==> src/rtl/bandscope_reader.sv <==
// bandscope_reader: reads a completed capture frame out of the bandscope RAM
// and streams it to the host link as packets of one header word followed by
// PKT_WORDS sample words.
module bandscope_reader #(
    parameter int unsigned ADDR_W    = 14,
    parameter int unsigned DATA_W    = 16,
    parameter int unsigned PKT_WORDS = 512,
    parameter logic [7:0]  HDR_TAG   = 8'hB5
) (
    input  logic              clock,
    input  logic              reset,
    input  logic              bs_on,
    input  logic              bs_ready,
    output logic [ADDR_W-1:0] rd_addr,
    input  logic [DATA_W-1:0] rd_data,
    output logic [DATA_W-1:0] tx_data,
    output logic              tx_valid,
    input  logic              tx_ready,
    output logic              tx_last,
    output logic              busy,
    output logic [7:0]        overrun_cnt
);

    localparam int unsigned PW_LOG = $clog2(PKT_WORDS);
    localparam int unsigned PIDX_W = ADDR_W - PW_LOG;
    localparam int unsigned CNT_W  = PW_LOG + 1;
    localparam logic [CNT_W-1:0] PKT_N    = CNT_W'(PKT_WORDS);
    localparam logic [CNT_W-1:0] PKT_LAST = CNT_W'(PKT_WORDS - 1);

    typedef enum logic [1:0] {S_IDLE, S_HDR, S_DATA} state_t;

    state_t              state_q;
    logic                sync1_q, sync2_q, seen_q;
    logic [ADDR_W-1:0]   rd_addr_q;
    logic [DATA_W-1:0]   tx_data_q;
    logic                tx_valid_q, tx_last_q, busy_q;
    logic [7:0]          overrun_q;
    logic [PIDX_W-1:0]   pkt_idx_q;
    logic [CNT_W-1:0]    rd_cnt_q, out_cnt_q;
    logic                inflight_q;
    logic [DATA_W-1:0]   skid0_q, skid1_q, skid0_d, skid1_d;
    logic [1:0]          skid_cnt_q, skid_cnt_d;

    logic                ev, accept, out_free, last_acc, want, load, pop, push, issue;
    logic [DATA_W-1:0]   src;

    function automatic logic [DATA_W-1:0] hdr_word(input logic [PIDX_W-1:0] idx);
        logic [7:0] idx8;
        idx8 = 8'(idx);
        return DATA_W'({HDR_TAG, idx8});
    endfunction

    // Two-flop synchroniser for the asynchronous frame toggle; left unreset on purpose
    always_ff @(posedge clock) begin
        sync1_q <= bs_ready;
        sync2_q <= sync1_q;
    end

    // Last-seen toggle level tracks the synchroniser even in reset, so reset never makes an event
    always_ff @(posedge clock) begin
        seen_q <= sync2_q;
    end

    // Output-stage handshake decisions, read issue and skid-buffer next state
    always_comb begin
        ev       = sync2_q ^ seen_q;
        accept   = tx_valid_q & tx_ready;
        out_free = ~tx_valid_q | tx_ready;
        last_acc = (state_q == S_DATA) & accept & tx_last_q;
        case (state_q)
            S_HDR:   want = accept;
            S_DATA:  want = out_free & ~last_acc;
            default: want = 1'b0;
        endcase
        load  = want & ((skid_cnt_q != 2'd0) | inflight_q);
        src   = (skid_cnt_q != 2'd0) ? skid0_q : rd_data;
        pop   = load & (skid_cnt_q != 2'd0);
        // Returning RAM data bypasses the skid buffer when it goes straight to the output
        push  = inflight_q & ~(load & (skid_cnt_q == 2'd0));
        issue = (state_q != S_IDLE) & (rd_cnt_q != PKT_N) &
                ((skid_cnt_q + {1'b0, inflight_q}) < 2'd2);

        skid0_d    = skid0_q;
        skid1_d    = skid1_q;
        skid_cnt_d = skid_cnt_q;
        case ({pop, push})
            2'b10: begin
                skid0_d    = skid1_q;
                skid_cnt_d = skid_cnt_q - 2'd1;
            end
            2'b01: begin
                if (skid_cnt_q == 2'd0) skid0_d = rd_data;
                else                    skid1_d = rd_data;
                skid_cnt_d = skid_cnt_q + 2'd1;
            end
            2'b11: begin
                if (skid_cnt_q == 2'd1) begin
                    skid0_d = rd_data;
                end else begin
                    skid0_d = skid1_q;
                    skid1_d = rd_data;
                end
            end
            default: ;
        endcase
    end

    // Packet FSM with registered stream outputs, read pointer and overrun counter
    always_ff @(posedge clock) begin
        if (reset) begin
            state_q    <= S_IDLE;
            rd_addr_q  <= '0;
            tx_data_q  <= '0;
            tx_valid_q <= 1'b0;
            tx_last_q  <= 1'b0;
            busy_q     <= 1'b0;
            overrun_q  <= '0;
            pkt_idx_q  <= '0;
            rd_cnt_q   <= '0;
            out_cnt_q  <= '0;
            inflight_q <= 1'b0;
            skid0_q    <= '0;
            skid1_q    <= '0;
            skid_cnt_q <= '0;
        end else begin
            skid0_q    <= skid0_d;
            skid1_q    <= skid1_d;
            skid_cnt_q <= skid_cnt_d;
            inflight_q <= issue;
            if (issue) begin
                rd_addr_q <= rd_addr_q + ADDR_W'(1);
                rd_cnt_q  <= rd_cnt_q + CNT_W'(1);
            end
            if (ev && (state_q != S_IDLE) && (overrun_q != 8'hFF))
                overrun_q <= overrun_q + 8'd1;

            case (state_q)
                S_IDLE: begin
                    if (ev && bs_on) begin
                        state_q    <= S_HDR;
                        busy_q     <= 1'b1;
                        pkt_idx_q  <= '0;
                        rd_addr_q  <= '0;
                        rd_cnt_q   <= '0;
                        out_cnt_q  <= '0;
                        tx_data_q  <= hdr_word('0);
                        tx_valid_q <= 1'b1;
                        tx_last_q  <= 1'b0;
                    end
                end
                S_HDR: begin
                    if (accept) begin
                        state_q <= S_DATA;
                        if (load) begin
                            tx_data_q  <= src;
                            tx_valid_q <= 1'b1;
                            tx_last_q  <= (out_cnt_q == PKT_LAST);
                            out_cnt_q  <= out_cnt_q + CNT_W'(1);
                        end else begin
                            tx_valid_q <= 1'b0;
                            tx_last_q  <= 1'b0;
                        end
                    end
                end
                S_DATA: begin
                    if (last_acc) begin
                        if ((pkt_idx_q == '1) || !bs_on) begin
                            state_q    <= S_IDLE;
                            busy_q     <= 1'b0;
                            tx_valid_q <= 1'b0;
                            tx_last_q  <= 1'b0;
                        end else begin
                            state_q    <= S_HDR;
                            pkt_idx_q  <= pkt_idx_q + PIDX_W'(1);
                            tx_data_q  <= hdr_word(pkt_idx_q + PIDX_W'(1));
                            tx_valid_q <= 1'b1;
                            tx_last_q  <= 1'b0;
                            rd_cnt_q   <= '0;
                            out_cnt_q  <= '0;
                        end
                    end else if (out_free) begin
                        if (load) begin
                            tx_data_q  <= src;
                            tx_valid_q <= 1'b1;
                            tx_last_q  <= (out_cnt_q == PKT_LAST);
                            out_cnt_q  <= out_cnt_q + CNT_W'(1);
                        end else begin
                            tx_valid_q <= 1'b0;
                            tx_last_q  <= 1'b0;
                        end
                    end
                end
                default: state_q <= S_IDLE;
            endcase
        end
    end

    assign rd_addr     = rd_addr_q;
    assign tx_data     = tx_data_q;
    assign tx_valid    = tx_valid_q;
    assign tx_last     = tx_last_q;
    assign busy        = busy_q;
    assign overrun_cnt = overrun_q;

endmodule

==> config.mk <==
export PLATFORM = asap7
export DESIGN_NAME = bandscope_reader
export DESIGN_NICKNAME = d
export VERILOG_FILES = /design/src/rtl/bandscope_reader.sv
export SDC_FILE = /design/constraint.sdc
export NUM_CORES = 1
export LEC_CHECK = 0
export BUFFER_PORTS_ARGS = -buffer_cell BUFx2_ASAP7_75t_R
export CAP_MARGIN = 30
export CORE_MARGIN = 2
export CORE_UTILIZATION = 41
export CORNER = BC
export CTS_BUF_LIST = BUFx8_ASAP7_75t_R
export CTS_CLUSTER_SIZE = 24
export DETAILED_ROUTE_END_ITERATION = 16
export PLACE_DENSITY = 0.73
export SLEW_MARGIN = 25
export SYNTH_ARGS = -nofsm -noshare
export SYNTH_HDL_FRONTEND = slang
export SYNTH_SLANG_ARGS = --single-unit
==> constraint.sdc <==
# times in ps, capacitances in fF
create_clock -name clock -period 270 [get_ports clock]
set_input_delay 54 -clock clock [delete_from_list [all_inputs] [get_ports clock]]
set_output_delay 54 -clock clock [all_outputs]
set_load 5 [all_outputs]
==> metrics.md, run 1 <==
| Metric | Value |
|---|---|
| M4 usage | `0.02753` |
| Setup crit end kind | `flip-flop` |
| Grt M3 use | `0.1136` |
| Top FF cell, synth | `DFFHQNx1` |
| WHS Endpoint | `sync1_q` |
| Cells after Synth | `564` |
| Flop pwr share | `0.526` |
| M2 Track Usage GR | `0.1288` |
| Max Slew Vio Count | `0` |
| Gpl congestion | `0.5526` |
| Post-CTS Hold Fix Bufs | `0` |
| Synth cell count leaders | `DFFHQNx1, INVx1, NAND2x1` |
| Area Overhead vs Synth | `10.75%` |
| #FFs+latches synth | `106` |
| Worst slew margin | `0.6946` |
| Routed Wire Length | `1457 microns` |
| Final net count | `636` |
| FF/Latch Area | `30.91 sq um` |
| Die area | `306.7 sq um` |
| Ratio of cells with drive above 1 in the final layout | `0.2968` |
| Final min period | `241.9 ps` |
| Initial drt markers | `150` |
| Clk sinks | `106` |
| Synth async-reset ratio | `0` |
| Fmax | `4.133 GHz` |
| Ys Warns | `1` |
| Core Rows | `49` |
| First-pass GRT wire length | `2342 microns` |
| Final setup fails | `0` |
| Routed WL per cell | `2.029 microns` |
| RSZ-0062 raised after global routing | `false` |
| Hold path cells | `1` |
| Max-Cap Viols | `0` |
| Setup TNS | `0 ps` |
| Avg Inst Size Synth | `0.1327 sq um` |
| Pre-Repair DR Iteration Count | `3` |
| Gr usage total | `0.05801` |
| Reg-to-Reg End | `skid0_q[8]` |
| Tcrit/Tclk final | `0.8961` |
| DRC Markers | `0` |
| Die height | `17.51 microns` |
| Max clock buf depth | `2` |
| Post_cts resized | `0` |
| Setup Crit Path Kind | `flip-flop to flip-flop` |
| Area contributors post-synth | `DFFHQNx1, NAND2x1, INVx1, NOR2x1, OA211x2` |
| Maximum vdd drop | `3963 uV` |
| Post-synthesis sequential area ratio | `0.4129` |
| Final Hold Fails | `0` |
| TritonCTS Buffers | `9` |
| Vias per cell | `7.095` |
| Pwr Density | `14,300 mW/mm^2` |
| Leakage | `50.32 nW` |
| Clock transition at the registers of the reported paths | `17 ps` |
| Status | `completed` |
| Least-Margin Pin Slew | `97.71 ps` |
| Most common cell in the netlist | `DFFHQNx1` |
| Post-route ant nets | `0` |
| Int Power | `0.0008625 W` |
| Post-CTS Setup Bufs | `0` |
| Placed Instances | `702` |
| Synth top area share | `0.4129` |
| H-tree lvl count | `3` |
| Sw frac | `0.2727` |
| Filler Cell Count | `884` |
| Crit-path max FO | `16` |
| Overflow after GRT | `0` |
| Power share of the combinational group | `0.129` |
| Hold slack | `8.136 ps` |
| Netlist cell types | `38` |
| Final setup margin | `28.05 ps` |
| CP required | `301 ps` |
| Clock power share | `0.345` |
| Gr busiest metal | `M2` |
| Area leader, netlist | `DFFHQNx1` |
| HPWL Detailed | `1096 microns` |
| Ports | `62` |
| Port Buffers | `61` |
| Total number of vias | `5,094` |
| Startpoint of the worst hold path | `bs_ready` |
| CTS tree | `done` |
| Vias in the first global route | `4,781` |
| R2r setup slk | `28 ps` |
| RR Startpoint | `state_q[1]` |
| Setup Skew | `3.531 ps` |
| Multi-input gate area | `38.16 sq um` |
| Initial core utilization | `0.4209` |
| Chip width | `17.51 microns` |
| Hold Path Class | `input port to flip-flop` |
| Diode count | `0` |
| Worst setup SP type | `flip-flop` |
| CORE AREA | `177.9 sq um` |
| Non-Filler Instances | `718` |
| Skew-Pair Late Insertion Delay | `44 ps` |
| Mapped Area | `74.87 sq um` |
| Syn Nets | `585` |
| Worst-case reg-to-reg path depth | `6` |
| CTS Root Cell | `BUFx8` |
| Sw power | `0.0003234 W` |
| DP Worst Slack | `21.41 ps` |
| Largest net degree at the start of global routing | `37` |
| Arr. time, crit path | `273 ps` |
-- worst max path at each step --
stage | startpoint | to
after floorplan | state_q[1] | out_cnt_q[9]
after global placement | tx_ready | skid0_q[9]
after detailed placement | tx_ready | skid0_q[8]
after CTS | state_q[1] | skid0_q[10]
after global routing | state_q[1] | skid0_q[1]
final | state_q[1] | skid0_q[8]
-- sequential cells by signal (all words and copies together) (netlist names) --
register / cells
skid_cnt_q: 2
tx_valid: 1
rd_addr: 14
overrun_cnt: 8
pkt_idx_q: 5
skid0_q: 16
out_cnt_q: 10
state_q: 2
rd_cnt_q: 10
inflight_q: 1
seen_q: 1
skid1_q: 16
sync2_q: 1
sync1_q: 1
tx_last: 1
busy: 1
tx_data: 16
-- power groups by stage --
stage	Clock, W	Sequential [W]	Combinational [W]
floorplan	0	0.000641	0.000130
global placement	0	0.000645	0.000152
detailed placement	0	0.000645	0.000153
CTS	0.000414	0.000625	0.000153
global route	0.000429	0.000625	0.000160
finish	0.000409	0.000624	0.000153
-- cell usage in the layout, fill, tap and decap left out, types with 6 or more instances in the layout --
cell type	n
DFFHQNx1	106
INVx1	72
BUFx2	61
NAND2x1	47
NOR2x1	33
OR3x1	29
OA211x2	24
AND3x1	23
AOI21x1	21
OR2x2	19
OAI21x1	18
AO221x1	17
AND2x2	17
OR4x1	16
OA21x2	14
AO21x1	13
AO22x1	12
BUFx8	11
XNOR2x2	10
AOI22x1	8
BUFx3	7
AND4x1	6
AOI221x1	6
-- cell type report --
type,instances,share of cell area
Multi-Input combinational cell,354,0.4602
Sequential cell,106,0.3728
Timing Repair Buffer,70,0.06453
Inverter,74,0.03939
Tap cell,98,0.03446
Clock buffer,11,0.02321
Clock inverter,5,0.005451
-- cells by family after synthesis --
family                    Yosys count  synth area share
and+or+nand+nor                   196            0.2376
AOI/OAI and AO/OA                 142            0.2372
xor gates and xnor gates           16           0.03486
DFF                               106            0.4129
buffers and inverters             104           0.07751
-- stage by stage --
stage	utilization	power, W	cell area (sq um)
3_3_place_gp	0.4528	0.0007962	80.54
6_report	0.4661	0.001186	82.92
4_1_cts	0.4661	0.001192	82.92
3_5_place_dp	0.4528	0.0007981	80.54
5_1_grt	0.4661	0.001214	82.92
2_1_floorplan	-	0.0007719	74.87
-- metal layers --
layer	wire length (microns)	up-vias
M2	574	2777
M7	0	-
M4	146	36
M6	0	0
M3	698	236
M5	37	0
M1	-	2045
-- worst max-delay path: stages, from the launching register on --
cell      delay [ps]
DFFHQNx1          57
INVx2             18
OR4x1             42
NAND2x2           28
NAND2x1           34
AO221x1           35
AOI21x1            9
Note: power is estimated with default switching activity, not from simulation.
==> run 2: changes to the inputs <==
--- a/config.mk
+++ b/config.mk
@@ -13,7 +13,7 @@
 export CTS_BUF_LIST = BUFx8_ASAP7_75t_R
 export CTS_CLUSTER_SIZE = 24
 export DETAILED_ROUTE_END_ITERATION = 16
-export PLACE_DENSITY = 0.73
+export PLACE_DENSITY = 0.64
 export SLEW_MARGIN = 25
 export SYNTH_ARGS = -nofsm -noshare
 export SYNTH_HDL_FRONTEND = slang
==> metrics.md, run 2 (synthesized netlist as in run 1, its figures left out) <==
| Metric | Value |
|---|---|
| H-tree lvl count | `3 (unchanged)` |
| Multi-input gate area | `38.16 sq um (unchanged)` |
| Post-CTS Hold Fix Bufs | `0 (unchanged)` |
| Core Rows | `49 (unchanged)` |
| FF/Latch Area | `30.91 sq um (unchanged)` |
| Final Hold Fails | `0 (unchanged)` |
| Arr. time, crit path | `273 ps (about the same)` |
| DR WL M4 | `113 microns (-23%)` |
| Total number of vias | `5,128 (+0.67%)` |
| M2 wire length | `637 microns (+11%)` |
| Pwr Density | `14,060 mW/mm^2 (-1.7%)` |
| Routed WL per cell | `2.085 microns (+2.7%)` |
| Core Util, Final | `0.4655 (-0.0005730)` |
| Vias in the first global route | `4,840 (+1.2%)` |
| Pre-Repair DR Iteration Count | `4 (+1)` |
| M3 WL | `683 microns (-2.1%)` |
| CTS tree | `done` |
| Commonest non-fill, non-tap cell in the layout | `DFFHQNx1` |
| Final setup fails | `0 (unchanged)` |
| Max clock buf depth | `2 (unchanged)` |
| CORE AREA | `177.9 sq um (unchanged)` |
| Port Buffers | `61 (unchanged)` |
| CP Launch Point | `state_q[1]` |
| Ratio of cells with drive above 1 in the final layout | `0.2931 (-0.003699)` |
| RR Startpoint | `state_q[1]` |
| Clk sinks | `106 (unchanged)` |
| Largest net degree at the start of global routing | `37 (unchanged)` |
| Worst slew margin | `0.6815 (-0.01317)` |
| Setup TNS | `0 ps (unchanged)` |
| Reg-to-Reg End | `skid0_q[11]` |
| Max-Cap Viols | `0 (unchanged)` |
| RSZ-0062 raised after global routing | `false` |
| Maximum vdd drop | `3450 uV (-13%)` |
| Worst-path cell chain | `INVx2 -> OR4x1 -> NAND2x2 -> NAND2x1 -> AO221x1 -> AOI21x1` |
| Skew-Pair Late Insertion Delay | `43 ps (about the same)` |
| Gr usage total | `0.06023 (+0.002218)` |
| Hold Path Class | `input port to flip-flop` |
| Slowest stage delay, CP | `57 ps (about the same)` |
| Post_cts resized | `0 (unchanged)` |
| Tcrit/Tclk final | `0.9020 (+0.005948)` |
| CP required | `299 ps (about the same)` |
| Ports | `62 (unchanged)` |
| Overflow after GRT | `0 (unchanged)` |
| Setup crit end | `skid0_q[11]` |
| Final min period | `243.6 ps (+1.606 ps)` |
| Initial core utilization | `0.4209 (unchanged)` |
| Post-CTS Setup Bufs | `0 (unchanged)` |
| Gpl congestion | `0.5629 (+1.9%)` |
| Final net count | `637 (+0.16%)` |
| Status | `completed` |
| Least-Margin Pin Slew | `101.9 ps (+4.214 ps)` |
| Die area | `306.7 sq um (unchanged)` |
| Die height | `17.51 microns (unchanged)` |
| Area Overhead vs Synth | `10.61%` |
| Setup crit end kind | `flip-flop` |
| Crit-path max FO | `16 (unchanged)` |
| Diode count | `0 (unchanged)` |
| Most frequent cells in the layout | `DFFHQNx1, INVx1, BUFx2` |
| Fmax | `4.106 GHz (-0.66%)` |
| Clock transition at the registers of the reported paths | `14 ps (-3 ps)` |
| First-pass GRT wire length | `2415 microns (+3.1%)` |
| Hold path cells | `1 (unchanged)` |
| Setup Crit Path Kind | `flip-flop to flip-flop` |
| Initial drt markers | `115 (-23%)` |
| R2r setup slk | `26 ps (-2 ps)` |
| Filler Cell Count | `908 (+2.7%)` |
| HPWL Detailed | `1091 microns (-0.43%)` |
| TritonCTS Buffers | `9 (unchanged)` |
| Slowest-stage cell, CP | `DFFHQNx1` |
| Leakage | `50.35 nW (about the same)` |
| Setup Skew | `3.624 ps (+0.09274 ps)` |
| CTS Root Cell | `BUFx8` |
| Max Slew Vio Count | `0 (unchanged)` |
| Post-route ant nets | `0 (unchanged)` |
| Chip width | `17.51 microns (unchanged)` |
| DRC Markers | `0 (unchanged)` |
| Routed Wire Length | `1499 microns (+2.9%)` |
| Worst-case reg-to-reg path depth | `6 (unchanged)` |
| Worst setup SP type | `flip-flop` |
| Vias per cell | `7.132 (+0.53%)` |
-- run 2: changes by cell type in the layout (fill, tap and decap cells not counted), sizes merged --
cell,change
BUF,+1
-- run 2: cell type report --
type,instances,share of cell area
clock buffers,11,0.02324
flip-flops and latches,106,0.3732
repair buffers,71,0.06567
well taps,98,0.03451
multi-input cells,354,0.4607
inverters,74,0.03944
clock inverters,5,0.003169
-- run 2: stage by stage --
step | power, W | setup slack [ps] | instances | hold slack, ps | instance area [sq um]
after global placement | 0.0007980 | 23.03 | 703 | 28.48 | 80.63
final | 0.001165 | 26.45 | 719 | 10.58 | 82.81
after detailed placement | 0.0007989 | 18.91 | 703 | 28.41 | 80.63
after floorplan | 0.0007719 | 44.28 | 564 | 28.16 | 74.87
after CTS | 0.001171 | 31.07 | 719 | 8.868 | 82.81
after global routing | 0.001194 | 20.40 | 719 | 8.473 | 82.81
-- run 2: worst min-delay path by stage --
stage                  start       to  slack, ps
finish              bs_ready  sync1_q         11
CTS                 bs_ready  sync1_q          9
global route        bs_ready  sync1_q          8
detailed placement   sync1_q  sync2_q         28
global placement     sync1_q  sync2_q         28
floorplan            sync1_q  sync2_q         28
-- run 2: where the power goes --
part	switching (W)	internal [W]
Combinational	0.0000983	0.0000552
Sequential	0.0000133	0.000611
Clock	0.000197	0.000190
-- run 2: worst max-delay path, delay by kind of cell (launching register included) --
family / cells / cell delay [ps]
AND/OR/NAND/NOR: 3 / 107
buffers and inverters: 1 / 18
AO/OA/AOI/OAI: 2 / 44
flip-flops: 1 / 57
-- run 2: metal layers --
layer | track usage | part of all wire
M3 | 0.1132 | 0.46
M2 | 0.1410 | 0.42
M6 | 0 | 0
M4 | 0.01716 | 0.075
M7 | 0 | 0
M5 | 0.02346 | 0.043
==> run 3: changes to the inputs <==
--- a/config.mk
+++ b/config.mk
@@ -14,6 +14,7 @@
 export CTS_CLUSTER_SIZE = 24
 export DETAILED_ROUTE_END_ITERATION = 16
 export PLACE_DENSITY = 0.64
+export REMOVE_ABC_BUFFERS = 1
 export SLEW_MARGIN = 25
 export SYNTH_ARGS = -nofsm -noshare
 export SYNTH_HDL_FRONTEND = slang
==> metrics.md, run 3 (synthesized netlist as in run 1, its figures left out) <==
| Metric | Value |
|---|---|
| DRC Markers | `0 (unchanged)` |
| CP top delay family | `compound AO/OA/AOI/OAI gates` |
| Gr usage total | `0.05691 (-0.003320)` |
| M2 wire length | `581 microns (-8.8%)` |
| Setup TNS | `0 ps (unchanged)` |
| Fmax | `4.183 GHz (+1.9%)` |
| CORE AREA | `177.9 sq um (unchanged)` |
| Core Rows | `49 (unchanged)` |
| M2 Track Usage GR | `0.1277 (-0.01329)` |
| Worst-path cell chain | `INVx2 -> OR4x1 -> NAND2x2 -> AO21x1 -> AO221x1 -> AOI21x1` |
| Post-CTS Setup Bufs | `0 (unchanged)` |
| Die area | `306.7 sq um (unchanged)` |
| Gpl congestion | `0.5307 (-5.7%)` |
| Hold Path Class | `input port to flip-flop` |
| Leakage | `50.26 nW (-0.18%)` |
| Die height | `17.51 microns (unchanged)` |
| Status | `completed` |
| Most frequent cells in the layout | `DFFHQNx1, INVx1, BUFx2` |
| TritonCTS Buffers | `9 (unchanged)` |
| Least-Margin Pin Slew | `102.8 ps (+0.8643 ps)` |
| Slowest-stage cell, CP | `DFFHQNx1` |
| Grt M3 use | `0.1134 (+0.0001962)` |
| Area Overhead vs Synth | `10.69% (about the same)` |
| Skew-Pair Late Insertion Delay | `43 ps (about the same)` |
| Total number of vias | `5,025 (-2.0%)` |
| Final setup margin | `30.95 ps (+4.504 ps)` |
| Initial core utilization | `0.4209 (unchanged)` |
| HPWL Detailed | `1039 microns (-4.8%)` |
| First-pass GRT wire length | `2302 microns (-4.7%)` |
| Gr busiest metal | `M2` |
| Vias in the first global route | `4,666 (-3.6%)` |
| Routed WL per cell | `2.008 microns (-3.7%)` |
| Arr. time, crit path | `279 ps (+6 ps)` |
| Worst-case reg-to-reg path depth | `6 (unchanged)` |
| RSZ-0062 raised after global routing | `false` |
| Routed Wire Length | `1448 microns (-3.4%)` |
| Post-CTS Hold Fix Bufs | `0 (unchanged)` |
| H-tree lvl count | `3 (unchanged)` |
| Pre-Repair DR Iteration Count | `3 (-1)` |
| Commonest non-fill, non-tap cell in the layout | `DFFHQNx1` |
| Initial drt markers | `123 (+7.0%)` |
| Final setup fails | `0 (unchanged)` |
| M4 usage | `0.01690 (-0.0002561)` |
| Tcrit/Tclk final | `0.8854 (-0.01668)` |
| Maximum vdd drop | `3827 uV (+11%)` |
| Max-Cap Viols | `0 (unchanged)` |
| Final Hold Fails | `0 (unchanged)` |
| DP Worst Slack | `23.15 ps (+4.244 ps)` |
| Largest net degree at the start of global routing | `33 (-11%)` |
| Slowest stage delay, CP | `57 ps (about the same)` |
| Ports | `62 (unchanged)` |
| Overflow after GRT | `0 (unchanged)` |
| Crit-path max FO | `16 (unchanged)` |
| Worst slew margin | `0.6788 (-0.002700)` |
| Pwr Density | `13,990 mW/mm^2 (-0.51%)` |
| Post-route ant nets | `0 (unchanged)` |
| Chip width | `17.51 microns (unchanged)` |
| Setup crit end kind | `flip-flop` |
| Worst path depth | `6 (unchanged)` |
| Setup Skew | `2.924 ps (-0.6994 ps)` |
| CP required | `310 ps (+10 ps)` |
| Diode count | `0 (unchanged)` |
| DR WL M4 | `97 microns (-14%)` |
| Port Buffers | `61 (unchanged)` |
| Max Slew Vio Count | `0 (unchanged)` |
| Worst setup SP type | `flip-flop` |
| Final net count | `639 (+0.31%)` |
| Setup Crit Path Kind | `flip-flop to flip-flop` |
| Hold path cells | `1 (unchanged)` |
| Clock transition at the registers of the reported paths | `16 ps (about the same)` |
| Crit path buf inv count | `1 (unchanged)` |
| Ratio of cells with drive above 1 in the final layout | `0.2986 (+0.005480)` |
| CTS tree | `done` |
| Max clock buf depth | `2 (unchanged)` |
| Clk sinks | `106 (unchanged)` |
| Vias per cell | `6.969 (-2.3%)` |
| Post_cts resized | `0 (unchanged)` |
| Final min period | `239.0 ps (-4.504 ps)` |
| M3 WL | `706 microns (+3.4%)` |
| CTS Root Cell | `BUFx8` |
[run 3: cell types whose count changed in the layout (fill, tap and decap cells not counted), sizes merged]
cell | previous run | this run
INV | 79 | 81
[run 3: routing by layer]
layer | up-vias | part of all wire
M6 | 0 | 0
M2 | 2702 | 0.40
M5 | 0 | 0.043
M1 | 2049 | -
M7 | - | 0
M4 | 60 | 0.067
M3 | 214 | 0.49
[run 3: metrics by stage]
step / hold slack, ps / instance area [sq um] / std cells / total power (W) / utilization
CTS: 7.835 / 82.87 / 721 / 0.001166 / 0.4659
finish: 9.625 / 82.87 / 721 / 0.001160 / 0.4659
detailed placement: 28.92 / 80.74 / 705 / 0.0007978 / 0.4539
global placement: 29.04 / 80.74 / 705 / 0.0007967 / 0.4539
global route: 5.697 / 82.87 / 721 / 0.001189 / 0.4659
floorplan: 28.16 / 72.33 / 534 / 0.0007548 / -
[run 3: where the power goes]
group | internal [W] | switching, W
sequential | 0.000611 | 0.0000133
clock | 0.000166 | 0.000217
combinational | 0.0000561 | 0.0000963
[run 3: path summary, 6_finish.rpt]
path	slack, ps	end	start
min reg2reg	29	sync2_q	sync1_q
max reg2reg	31	skid0_q[3]	state_q[1]
min	10	sync1_q	bs_ready
max	31	skid0_q[3]	state_q[1]
[run 3: area by class of cell]
class                   instances  area [sq um]
repair buffers                 73         5.555
clock buffers                   9         1.575
flip-flops and latches        106         30.91
multi-input cells             354         38.16
fillers                       871         95.02
inverters                      74         3.266
well taps                      98         2.858
clock inverters                 7        0.5540
